<file path="src/rtl/binary_down_counter.sv">
// -----------------------------------------------------------------------------
// binary_down_counter
//
// Purpose:
//   8-bit loadable down counter with a three-state control FSM (IDLE/RUN/DONE),
//   an internal reload register for optional auto-reload, and a registered
//   one-cycle terminal-count pulse. All state is synchronous to i_clk, and the
//   active-low reset is sampled on the rising edge only.
//
// Ports:
//   i_clk      system clock, rising-edge active
//   i_rst_n    synchronous active-low reset
//   i_t        count enable (one decrement per edge while in RUN)
//   i_load     load strobe; i_d becomes both count and reload value
//   i_d[7:0]   load value
//   i_reload   auto-reload select, only looked at on the terminal decrement
//   i_ack      acknowledge of DONE; returns the block to IDLE
//   o_counter  current count (register)
//   o_tc       registered terminal-count pulse, one cycle wide
//   o_zero     high when the count register is zero
//   o_busy     high in RUN
//   o_done     high in DONE
// -----------------------------------------------------------------------------
module binary_down_counter (
  input  logic       i_clk,
  input  logic       i_rst_n,
  input  logic       i_t,
  input  logic       i_load,
  input  logic [7:0] i_d,
  input  logic       i_reload,
  input  logic       i_ack,
  output logic [7:0] o_counter,
  output logic       o_tc,
  output logic       o_zero,
  output logic       o_busy,
  output logic       o_done
);

  typedef enum logic [1:0] {
    ST_IDLE = 2'b00,
    ST_RUN  = 2'b01,
    ST_DONE = 2'b10
  } state_t;

  state_t     r_state;
  logic [7:0] r_counter;
  logic [7:0] r_reload;
  logic       r_tc;

  state_t     w_state_nxt;
  logic [7:0] w_counter_nxt;
  logic [7:0] w_reload_nxt;
  logic       w_tc_nxt;

  // Next-state and next-datapath decode; LOAD overrides everything else.
  always_comb begin
    w_state_nxt   = r_state;
    w_counter_nxt = r_counter;
    w_reload_nxt  = r_reload;
    w_tc_nxt      = 1'b0;

    if (i_load) begin
      w_counter_nxt = i_d;
      w_reload_nxt  = i_d;
      // A zero load has nothing to count, so it parks in IDLE.
      w_state_nxt   = (i_d != 8'd0) ? ST_RUN : ST_IDLE;
    end else begin
      case (r_state)
        ST_IDLE: begin
          w_state_nxt = ST_IDLE;
        end
        ST_RUN: begin
          if (i_t) begin
            if (r_counter > 8'd1) begin
              w_counter_nxt = r_counter - 8'd1;
            end else if (r_counter == 8'd1) begin
              // Terminal decrement: RELOAD is only sampled here.
              w_tc_nxt = 1'b1;
              if (i_reload) begin
                w_counter_nxt = r_reload;
                w_state_nxt   = ST_RUN;
              end else begin
                w_counter_nxt = 8'd0;
                w_state_nxt   = ST_DONE;
              end
            end else begin
              // Zero count in RUN is unreachable; never wrap, fall back to IDLE.
              w_counter_nxt = 8'd0;
              w_state_nxt   = ST_IDLE;
            end
          end else begin
            w_state_nxt = ST_RUN;
          end
        end
        ST_DONE: begin
          if (i_ack) begin
            w_state_nxt = ST_IDLE;
          end else begin
            w_state_nxt = ST_DONE;
          end
        end
        default: begin
          // Illegal encoding recovers to IDLE on the next edge.
          w_state_nxt = ST_IDLE;
        end
      endcase
    end
  end

  // State, count, reload and TC registers with synchronous active-low reset.
  always_ff @(posedge i_clk) begin
    if (!i_rst_n) begin
      r_state   <= ST_IDLE;
      r_counter <= 8'd0;
      r_reload  <= 8'd0;
      r_tc      <= 1'b0;
    end else begin
      r_state   <= w_state_nxt;
      r_counter <= w_counter_nxt;
      r_reload  <= w_reload_nxt;
      r_tc      <= w_tc_nxt;
    end
  end

  assign o_counter = r_counter;
  assign o_tc      = r_tc;
  assign o_zero    = (r_counter == 8'd0);
  assign o_busy    = (r_state == ST_RUN);
  assign o_done    = (r_state == ST_DONE);

endmodule

</file>
<file path="config.mk">
export PLATFORM = ihp-sg13g2
export DESIGN_NAME = binary_down_counter
export DESIGN_NICKNAME = d
export VERILOG_FILES = /design/src/rtl/binary_down_counter.sv
export SDC_FILE = /design/constraint.sdc
export NUM_CORES = 1
export LEC_CHECK = 0
export BUFFER_PORTS_ARGS = -buffer_cell sg13g2_buf_2
export CAP_MARGIN = 20
export CORE_AREA = 22 22 85 88
export CTS_BUF_LIST = sg13g2_buf_8
export DETAILED_ROUTE_END_ITERATION = 10
export DIE_AREA = 0 0 107 110
export GPL_TIMING_DRIVEN = 0
export PLACE_DENSITY_LB_ADDON = 0.15
export SYNTH_ARGS = -nofsm -noshare
export SYNTH_HDL_FRONTEND = slang
export SYNTH_SLANG_ARGS = --single-unit
</file>
<file path="constraint.sdc">
create_clock -name i_clk -period 1.3 [get_ports i_clk]
set_input_delay 0.26 -clock i_clk [delete_from_list [all_inputs] [get_ports i_clk]]
set_output_delay 0.26 -clock i_clk [all_outputs]
set_load 0.03 [all_outputs]
</file>
==> results of run 1 <==
layer usage:
layer / wire length (µm) / up-vias
Metal5: 0 / -
Metal4: 217 / 0
Metal3: 1870 / 47
Metal2: 2540 / 510
Metal1: - / 587
worst max-delay path, cell delays in order (launching register included):
cell,delay [ns]
dfrbpq_1,0.21
or4_2,0.25
nor2b_2,0.08
buf_8,0.10
and3_1,0.14
buf_8,0.09
a221oi_1,0.09
nor4_2,0.14
sequential cells by signal (all words and copies together) (netlist names):
signal     cells
o_counter      8
r_reload       8
r_state        2
o_tc           1
placed cells by master, fill, tap and decap left out, drive strengths merged, types with 2 or more instances in the layout:
cell and n:
or3 3, a21o 2, dfrbpq 19, nor2b 9
nor3 6, tiehi 19, a21oi 14, a22oi 3
a221oi 4, buf 46, inv 6, nor4 4
nor2 6, o21ai 14, nand2b 5, nand3 7
and2 4, nand2 12
kinds of logic (layout without fill, tap and decap cells):
kind of cell	after synthesis	in the layout	synth area share [%]
XOR/XNOR	1	1	0.704
AND/OR/NAND/NOR	61	61	28.3
flip-flops	19	19	45.2
AO/OA/AOI/OAI	37	37	18.0
multiplexers	1	1	0.880
buffers and inverters	12	52	6.60
other	1	19	0.352
report_power, final:
| group | switching [mW] | total (mW) | internal (mW) |
|---|---|---|---|
| registers | 0.0232 | 0.860 | 0.837 |
| clock network | 0.148 | 0.433 | 0.285 |
| logic | 0.134 | 0.238 | 0.105 |
| total | 0.304 | 1.53 | 1.23 |
layout make-up:
type	count	share of cell area (%)
plain buffers	7	3.98
clock buffers	5	4.46
clock inverters	1	0.206
inverters	5	1.17
multi-input cells	100	37.9
flip-flops and latches	19	35.6
tie cells	19	5.21
repair buffers	34	11.5
worst paths after layout:
kind,from,end,slack [ns]
max reg2reg,o_counter[5]$_SDFFE_PN0P_,o_counter[1]$_SDFFE_PN0P_,0.05
min reg2reg,r_reload[0]$_SDFFE_PN0P_,r_reload[0]$_SDFFE_PN0P_,0.31
max,o_counter[5]$_SDFFE_PN0P_,o_counter[1]$_SDFFE_PN0P_,0.05
min,r_reload[0]$_SDFFE_PN0P_,r_reload[0]$_SDFFE_PN0P_,0.31
timing repair:
action	CTS	global route
pin swaps	2	3
setup endpoints to repair	2	3
resized for setup	4	7
setup buffers	2	2
cloned	0	0
metrics by stage:
stage | hold slack [ns] | total power, mW | setup TNS [ns] | setup slack (ns)
finish | 0.307 | 1.53 | 0 | 0.0519
global route | 0.313 | 1.59 | -0.0133 | -0.0125
CTS | 0.305 | 1.53 | 0 | 0.0131
detailed placement | 0.306 | 1.07 | -0.0553 | -0.0553
global placement | 0.295 | 1.06 | -0.0105 | -0.0105
floorplan | 0.280 | 1.00 | 0 | 0.0188
==> flow_metrics.py, run 1 <==
metrics = {
    "timing": {
        "fin_crit_sh_pct": 96.0,
        "min_period_ns": 1.25,
        "slew_viol_final": 0,
        "tightestPinTransition_ns": 0.209,
        "drv_fanout": 0,
        "skew_ns": 0.00258,
        "timing.fmax_mhz": 801,
        "setup_violations": 0,
        "slew_headroom_pct": 91.7,
        "hold_viol_final": 0,
    },
    "global_routing": {
        "grt_pass1_wl_um": 7120,
        "antenna_found_initial": 0,
        "metal2_usage_pct": 14.8,
        "metal3_usage_pct": 8.41,
        "grt_usage_pct": 5.66,
        "grt_pass1_vias": 1139,
        "grt-ovfl-total": 0,
        "grt_max_degree": 9,
        "top_usage_layer": "Metal2",
        "use_metal4_pct": 0.123,
    },
    "clocking": {
        "clk_latency_ns": 0.14,
        "clk_pin_slew_ns": 0.03,
        "clockRootBuffer": "buf_8",
        "cts.sinks": 19,
        "cts_made_buffers": 5,
        "hold_buffers": 0,
        "cts_tree": "built",
        "htreeDepth": 2,
        "cts_buffer_depth": 2,
    },
    "route": {
        "drt_wl_total_um": 4630,
        "vias": 1144,
        "drt-initial-drc-count": 110,
        "drc_errors": 0,
        "postRouteAntennaNets": 0,
        "drtPass1Iterations": 4,
        "vias_per_cell": 6.02,
        "drt-wirelength-per-cell_um": 24.3,
    },
    "final_layout": {
        "fin_area_um2": 2650,
        "regArea_um2": 942,
        "syn2layout_area_growth_pct": 28.3,
        "layout-drive-gt1-share_pct": 25.8,
        "diodes": 0,
        "final_util_pct": 65.5,
        "fin_cells": 190,
        "nFillCells": 226,
        "multi_input_area_um2": 1000,
        "num-nets-final": 205,
    },
    "worst_setup_path": {
        "worstSetupStartpointType": "flip-flop",
        "worstSetupPathType": "flip-flop to flip-flop",
        "ff2ff_path_depth": 7,
        "path_max_fanout": 8,
        "arrival_ns": 1.25,
        "end_kind": "flip-flop",
        "required_ns": 1.30,
    },
    "floorplanning": {
        "die_area_um2": 11800,
        "rows": 17,
        "die_h_um": 110,
        "die_width_um": 107,
        "ios": 26,
        "initial_core_util_pct": 51.0,
        "core_area_um2": 4040,
        "nWellTaps": 0,
    },
    "placement": {
        "port_buffers": 23,
        "placement.cell_area_um2": 2450,
        "gp_congestion": 0.482,
        "placedCellCount": 180,
        "place_hpwl_um": 3520,
    },
    "logic_synthesis": {
        "synth_area_um2": 2060,
        "yosysWarnings": 1,
        "yosys.area.top_type_share_pct": 45.2,
        "yosysTopAreaCell": "dfrbpq_1",
        "synth_area_per_cell_um2": 15.6,
        "ys_ff_latch": 19,
        "synth_cell_types": 31,
        "synth_cells": 132,
        "netlist_top_cells_area": "dfrbpq_1 45%, a21oi_1 6.2%, o21ai_1 6.2%",
        "synth.yosys.seq_area_share_pct": 45.2,
        "yosysMostFrequentCell": "dfrbpq_1",
        "ys.flop_type": "dfrbpq_1",
        "synthTopCellsByCount": "19 x dfrbpq_1, 14 x a21oi_1, 14 x o21ai_1",
    },
    "pwr": {
        "cellPowerDensity_nw_per_um2": 579,
        "leakage_nw": 98.8,
        "worst_ir_drop_vdd_mv": 5.99,
    },
    "min_path": {
        "hold_path.class": "flip-flop to flip-flop",
        "whs_path_depth": 2,
    },
    "run": {
        "drv_cap": 0,
    },
    "outcome": {
        "outcome": "complete, no violations",
    },
}
No activity file was read; power rests on OpenSTA's default activity.
==> run 2: changes to the inputs <==
--- a/config.mk
+++ b/config.mk
@@ -7,10 +7,10 @@
 export LEC_CHECK = 0
 export BUFFER_PORTS_ARGS = -buffer_cell sg13g2_buf_2
 export CAP_MARGIN = 20
-export CORE_AREA = 22 22 85 88
+export CORE_AREA = 20 20 83 86
 export CTS_BUF_LIST = sg13g2_buf_8
 export DETAILED_ROUTE_END_ITERATION = 10
-export DIE_AREA = 0 0 107 110
+export DIE_AREA = 0 0 103 106
 export GPL_TIMING_DRIVEN = 0
 export PLACE_DENSITY_LB_ADDON = 0.15
 export SYNTH_ARGS = -nofsm -noshare
==> run 2 against run 1 <==
Wire length down 1.1%; die area down 7.2%; flip-flop and latch count unchanged; utilization is 5.3 points higher; clock skew barely moved; non-clock buffer count is 6 higher; sequential share of layout area down 0.70 points; via count is 4.0% higher; worst hold slack got worse by 0.00082 ns; clock-buffer cell count is the same; combinational power rose by 5%; critical endpoint is now o_zero.
==> flow_metrics.py, run 2 (synthesis gave the netlist of run 1 again) <==
metrics = {
    "pwr": {
        "cellPowerDensity_nw_per_um2": 579,
        "leakage_nw": 85.2,
        "worst_ir_drop_vdd_mv": 3.80,
    },
    "global_routing": {
        "grt-ovfl-total": 0,
        "grt_max_degree": 9,
        "top_usage_layer": "Metal2",
        "grt_usage_pct": 5.98,
        "grt_pass1_vias": 1122,
        "antenna_found_initial": 0,
        "grt_pass1_wl_um": 7070,
        "metal2_usage_pct": 15.7,
        "metal3_usage_pct": 9.18,
        "use_metal4_pct": 0,
    },
    "route": {
        "vias": 1190,
        "drt-wirelength-per-cell_um": 23.3,
        "drc_errors": 0,
        "drt_wl_total_um": 4570,
        "vias_per_cell": 6.07,
        "drt-initial-drc-count": 79,
        "drt-metal2-wl_um": 2360,
        "postRouteAntennaNets": 0,
        "wl_metal4_um": 189,
        "wl_metal3_um": 2030,
        "drtPass1Iterations": 4,
    },
    "worst_setup_path": {
        "ff2ff_path_depth": 7,
        "regToRegStartpoint": "o_counter[4]$_SDFFE_PN0P_",
        "required_ns": 1.04,
        "path_max_fanout": 5,
        "worstSetupStartpointType": "flip-flop",
        "endpoint": "o_zero",
        "arrival_ns": 0.99,
        "worstSetupPathType": "flip-flop to output pin",
        "end_kind": "output pin",
        "crit_start": "o_counter[3]$_SDFFE_PN0P_",
        "r2r-end": "o_counter[1]$_SDFFE_PN0P_",
        "worst-r2r-setup-slack_ns": 0.05,
    },
    "timing": {
        "timing.fmax_mhz": 797,
        "min_period_ns": 1.25,
        "fin_crit_sh_pct": 96.5,
        "slew_headroom_pct": 91.7,
        "slew_viol_final": 0,
        "rsz0062_at_grt": "yes",
        "drv_fanout": 0,
        "tightestPinTransition_ns": 0.209,
        "hold_viol_final": 0,
        "setup_violations": 0,
        "skew_ns": 0.00285,
        "hold_slack_ns": 0.306,
    },
    "floorplanning": {
        "ios": 26,
        "die_width_um": 103,
        "initial_core_util_pct": 54.6,
        "core_area_um2": 3770,
        "die_h_um": 106,
        "rows": 16,
        "die_area_um2": 10900,
        "nWellTaps": 0,
    },
    "placement": {
        "place_hpwl_um": 3450,
        "gp_congestion": 0.510,
        "port_buffers": 23,
        "placement.cell_area_um2": 2450,
    },
    "final_layout": {
        "layout.cells.most_common": "buf_2",
        "syn2layout_area_growth_pct": 29.7,
        "multi_input_area_um2": 994,
        "layout-drive-gt1-share_pct": 21.9,
        "fin_area_um2": 2670,
        "nFillCells": 184,
        "layout_common_cells": "23 x buf_2, 19 x tiehi, 18 x buf_1, 18 x dfrbpq_1",
        "diodes": 0,
        "num-nets-final": 211,
        "regArea_um2": 933,
    },
    "min_path": {
        "hold_path.class": "input port to flip-flop",
    },
    "clocking": {
        "cts_buffer_depth": 2,
        "clk_latency_ns": 0.14,
        "cts_made_buffers": 5,
        "clockRootBuffer": "buf_8",
        "htreeDepth": 2,
        "cts_tree": "built",
        "clk_pin_slew_ns": 0.02,
        "cts.sinks": 19,
    },
    "outcome": {
        "outcome": "complete, no violations",
    },
    "run": {
        "drv_cap": 0,
    },
}
run 2: power by group:
part           internal [mW]  switching, mW
logic                  0.112          0.139
clock network          0.285          0.155
registers              0.833         0.0216
total                   1.23          0.316
run 2: critical path, cell delays in order, from the launching register on:
cell	delay, ns
dfrbpq_1	0.22
nor4_2	0.23
nand3_1	0.16
nor3_1	0.10
buf_2	0.14
run 2: area by class of cell:
| type | instances | area share [%] |
|---|---|---|
| buffer | 7 | 3.94 |
| clock buffer | 5 | 4.41 |
| clock inverter | 1 | 0.204 |
| inverter | 5 | 1.15 |
| multi-input combinational | 100 | 37.2 |
| sequential | 19 | 34.9 |
| tie | 19 | 5.16 |
| timing repair buffer | 40 | 13.0 |
run 2: worst min path at each step:
stage,slack [ns],startpoint,cells after the start,endpoint
CTS,0.30,i_rst_n,3,o_counter[4]$_SDFFE_PN0P_
global route,0.31,i_rst_n,3,o_counter[4]$_SDFFE_PN0P_
global placement,0.29,r_reload[0]$_SDFFE_PN0P_,2,r_reload[0]$_SDFFE_PN0P_
finish,0.31,i_rst_n,3,o_counter[4]$_SDFFE_PN0P_
floorplan,0.28,r_reload[0]$_SDFFE_PN0P_,2,r_reload[0]$_SDFFE_PN0P_
detailed placement,0.30,r_reload[3]$_SDFFE_PN0P_,2,r_reload[3]$_SDFFE_PN0P_
run 2: per-layer routing:
layer | part of all wire (%) | up-vias
Metal1 | - | 599
Metal2 | 52 | 545
Metal3 | 44 | 46
Metal4 | 4.1 | 0
Metal5 | 0 | -
run 2: what timing repair did:
action | in CTS | in global routing
pin swaps | 2 | 4
setup endpoints to repair | 7 | 5
gates resized for setup | 4 | 1
hold buffers | 0 | 0
setup buffers | 1 | 9
run 2: per-stage QoR:
| stage | TNS (ns) | setup WS [ns] | power (mW) | utilization, % | instances |
|---|---|---|---|---|---|
| 2_1_floorplan | 0 | 0.0188 | 1.00 | - | 150 |
| 3_3_place_gp | -0.00656 | -0.00656 | 1.06 | 63.6 | 173 |
| 3_5_place_dp | -0.219 | -0.105 | 1.07 | 65.0 | 180 |
| 4_1_cts | 0 | 0.00207 | 1.53 | 68.9 | 187 |
| 5_1_grt | -0.0301 | -0.0226 | 1.60 | 70.8 | 196 |
| 6_report | 0 | 0.0455 | 1.55 | 70.8 | 196 |
==> run 3: changes to the inputs <==
--- a/config.mk
+++ b/config.mk
@@ -12,7 +12,7 @@
 export DETAILED_ROUTE_END_ITERATION = 10
 export DIE_AREA = 0 0 103 106
 export GPL_TIMING_DRIVEN = 0
-export PLACE_DENSITY_LB_ADDON = 0.15
+export PLACE_DENSITY = 0.81
 export SYNTH_ARGS = -nofsm -noshare
 export SYNTH_HDL_FRONTEND = slang
 export SYNTH_SLANG_ARGS = --single-unit
==> run 3 against run 2 <==
Combinational power about the same; power up 0.55%; utilization up 1.4 points; first-iteration DRC count up 6.3%; global-route usage up 0.12 points; cell area up 2.0%; worst setup slack better by 0.017 ns; clock power up 1%; register-to-register slack better by 0.02 ns.
==> flow_metrics.py, run 3 (synthesis gave the netlist of run 1 again) <==
metrics = {
    "final_layout": {
        "multi_input_area_um2": 1000,
        "fin_area_um2": 2730,
        "syn2layout_area_growth_pct": 32.2,
        "layout-drive-gt1-share_pct": 24.4,
        "nFillCells": 174,
        "num-nets-final": 216,
        "regArea_um2": 942,
        "layout_common_cells": "23 x buf_1, 23 x buf_2, 19 x tiehi",
        "diodes": 0,
    },
    "placement": {
        "gp_congestion": 0.491,
        "dp_slack_ns": -0.114,
        "place_hpwl_um": 3410,
        "placement.cell_area_um2": 2450,
        "port_buffers": 23,
    },
    "floorplanning": {
        "core_area_um2": 3770,
        "ios": 26,
        "rows": 16,
        "initial_core_util_pct": 54.6,
        "die_h_um": 106,
        "nWellTaps": 0,
        "die_area_um2": 10900,
        "die_width_um": 103,
    },
    "clocking": {
        "clockRootBuffer": "buf_8",
        "htreeDepth": 2,
        "clk_latency_ns": 0.14,
        "cts_made_buffers": 5,
        "hold_buffers": 0,
        "cts_tree": "built",
        "clk_pin_slew_ns": 0.03,
        "cts_buffer_depth": 2,
        "cts.sinks": 19,
    },
    "pwr": {
        "report.power.total_mw": 1.56,
        "combinationalPowerShare_pct": 16.3,
        "worst_ir_drop_vdd_mv": 3.31,
        "p_int_mw": 1.23,
        "leakage_nw": 83.8,
        "p_seq_share_pct": 55.1,
        "clock_power_share_pct": 28.6,
        "swShare_pct": 20.6,
        "cellPowerDensity_nw_per_um2": 571,
        "p_sw_uw": 321,
    },
    "timing": {
        "slew_headroom_pct": 91.6,
        "min_period_ns": 1.24,
        "timing.fmax_mhz": 808,
        "slew_viol_final": 0,
        "skew_ns": 0.00265,
        "drv_fanout": 0,
        "setup_violations": 0,
        "fin_crit_sh_pct": 95.2,
        "hold_viol_final": 0,
        "tightestPinTransition_ns": 0.210,
        "tns_ns": 0,
        "setup_slack_ns": 0.0626,
    },
    "min_path": {
        "hold_path.class": "flip-flop to flip-flop",
    },
    "worst_setup_path": {
        "required_ns": 1.31,
        "path_max_fanout": 7,
        "end_kind": "flip-flop",
        "worstSetupStartpointType": "flip-flop",
        "worstSetupPathType": "flip-flop to flip-flop",
        "arrival_ns": 1.25,
    },
    "global_routing": {
        "antenna_found_initial": 0,
        "grt_pass1_wl_um": 7180,
        "grt_pass1_vias": 1151,
        "grt-ovfl-total": 0,
        "grt_max_degree": 9,
        "grt_usage_pct": 6.10,
    },
    "route": {
        "postRouteAntennaNets": 0,
        "drtPass1Iterations": 4,
        "drt-initial-drc-count": 84,
        "vias": 1207,
        "drc_errors": 0,
        "drt-wirelength-per-cell_um": 23.0,
        "drt_wl_total_um": 4630,
        "vias_per_cell": 6.00,
    },
    "outcome": {
        "outcome": "complete, no violations",
    },
    "run": {
        "drv_cap": 0,
    },
}
[run 3: cell count changes in the layout (fill, tap and decap cells not counted), sizes merged]
cell  previous run  this run
buf             52        57
[run 3: repair_timing]
item	4_1_cts	5_1_grt
gates cloned	0	0
pin swaps	3	5
endpoints found under the setup margin	5	4
setup buffers	1	14
gates resized for setup	4	7
[run 3: layout make-up]
cell class | count | share of cell area, %
tie cells | 19 | 5.06
multi-input cells | 100 | 36.8
flip-flops and latches | 19 | 34.6
clock buffers | 5 | 4.33
clock inverters | 1 | 0.200
plain buffers | 7 | 3.86
repair buffers | 45 | 14.1
inverters | 5 | 1.13
[run 3: power by group through the flow]
| stage | clock network, mW | logic [mW] | registers [mW] |
|---|---|---|---|
| final | 0.446 | 0.253 | 0.857 |
| after global routing | 0.476 | 0.275 | 0.859 |
| after CTS | 0.450 | 0.223 | 0.854 |
| after detailed placement | 0 | 0.215 | 0.859 |
| after global placement | 0 | 0.204 | 0.857 |
| after floorplan | 0 | 0.129 | 0.871 |
[run 3: critical path, cell delays in order, from the launching register on]
cell and delay (ns):
dfrbpq_2 0.19, or4_2 0.28, nor2b_2 0.09, buf_8 0.09, and3_1 0.13, buf_8 0.09
buf_1 0.08, a22oi_1 0.07, o21ai_1 0.10
[run 3: routing by layer]
metal | GRT usage (%) | wire, µm
Metal2 | 16.0 | 2490
Metal3 | 9.38 | 1920
Metal4 | 0 | 199
Metal5 | 0 | 17
[run 3: worst paths after layout]
path	slack [ns]	cells past startpoint	end	startpoint
hold / removal	0.32	2	r_reload[0]$_SDFFE_PN0P_	r_reload[0]$_SDFFE_PN0P_
setup reg to reg	0.06	8	o_counter[7]$_SDFFE_PN0P_	o_counter[5]$_SDFFE_PN0P_
setup / recovery	0.06	8	o_counter[7]$_SDFFE_PN0P_	o_counter[5]$_SDFFE_PN0P_
hold reg to reg	0.32	2	r_reload[0]$_SDFFE_PN0P_	r_reload[0]$_SDFFE_PN0P_
[run 3: stage by stage]
| step | hold WS [ns] | util, % | cells |
|---|---|---|---|
| 2_1_floorplan | 0.280 | - | 150 |
| 3_3_place_gp | 0.295 | 63.6 | 173 |
| 3_5_place_dp | 0.310 | 65.0 | 180 |
| 4_1_cts | 0.317 | 68.8 | 187 |
| 5_1_grt | 0.325 | 72.2 | 201 |
| 6_report | 0.318 | 72.2 | 201 |
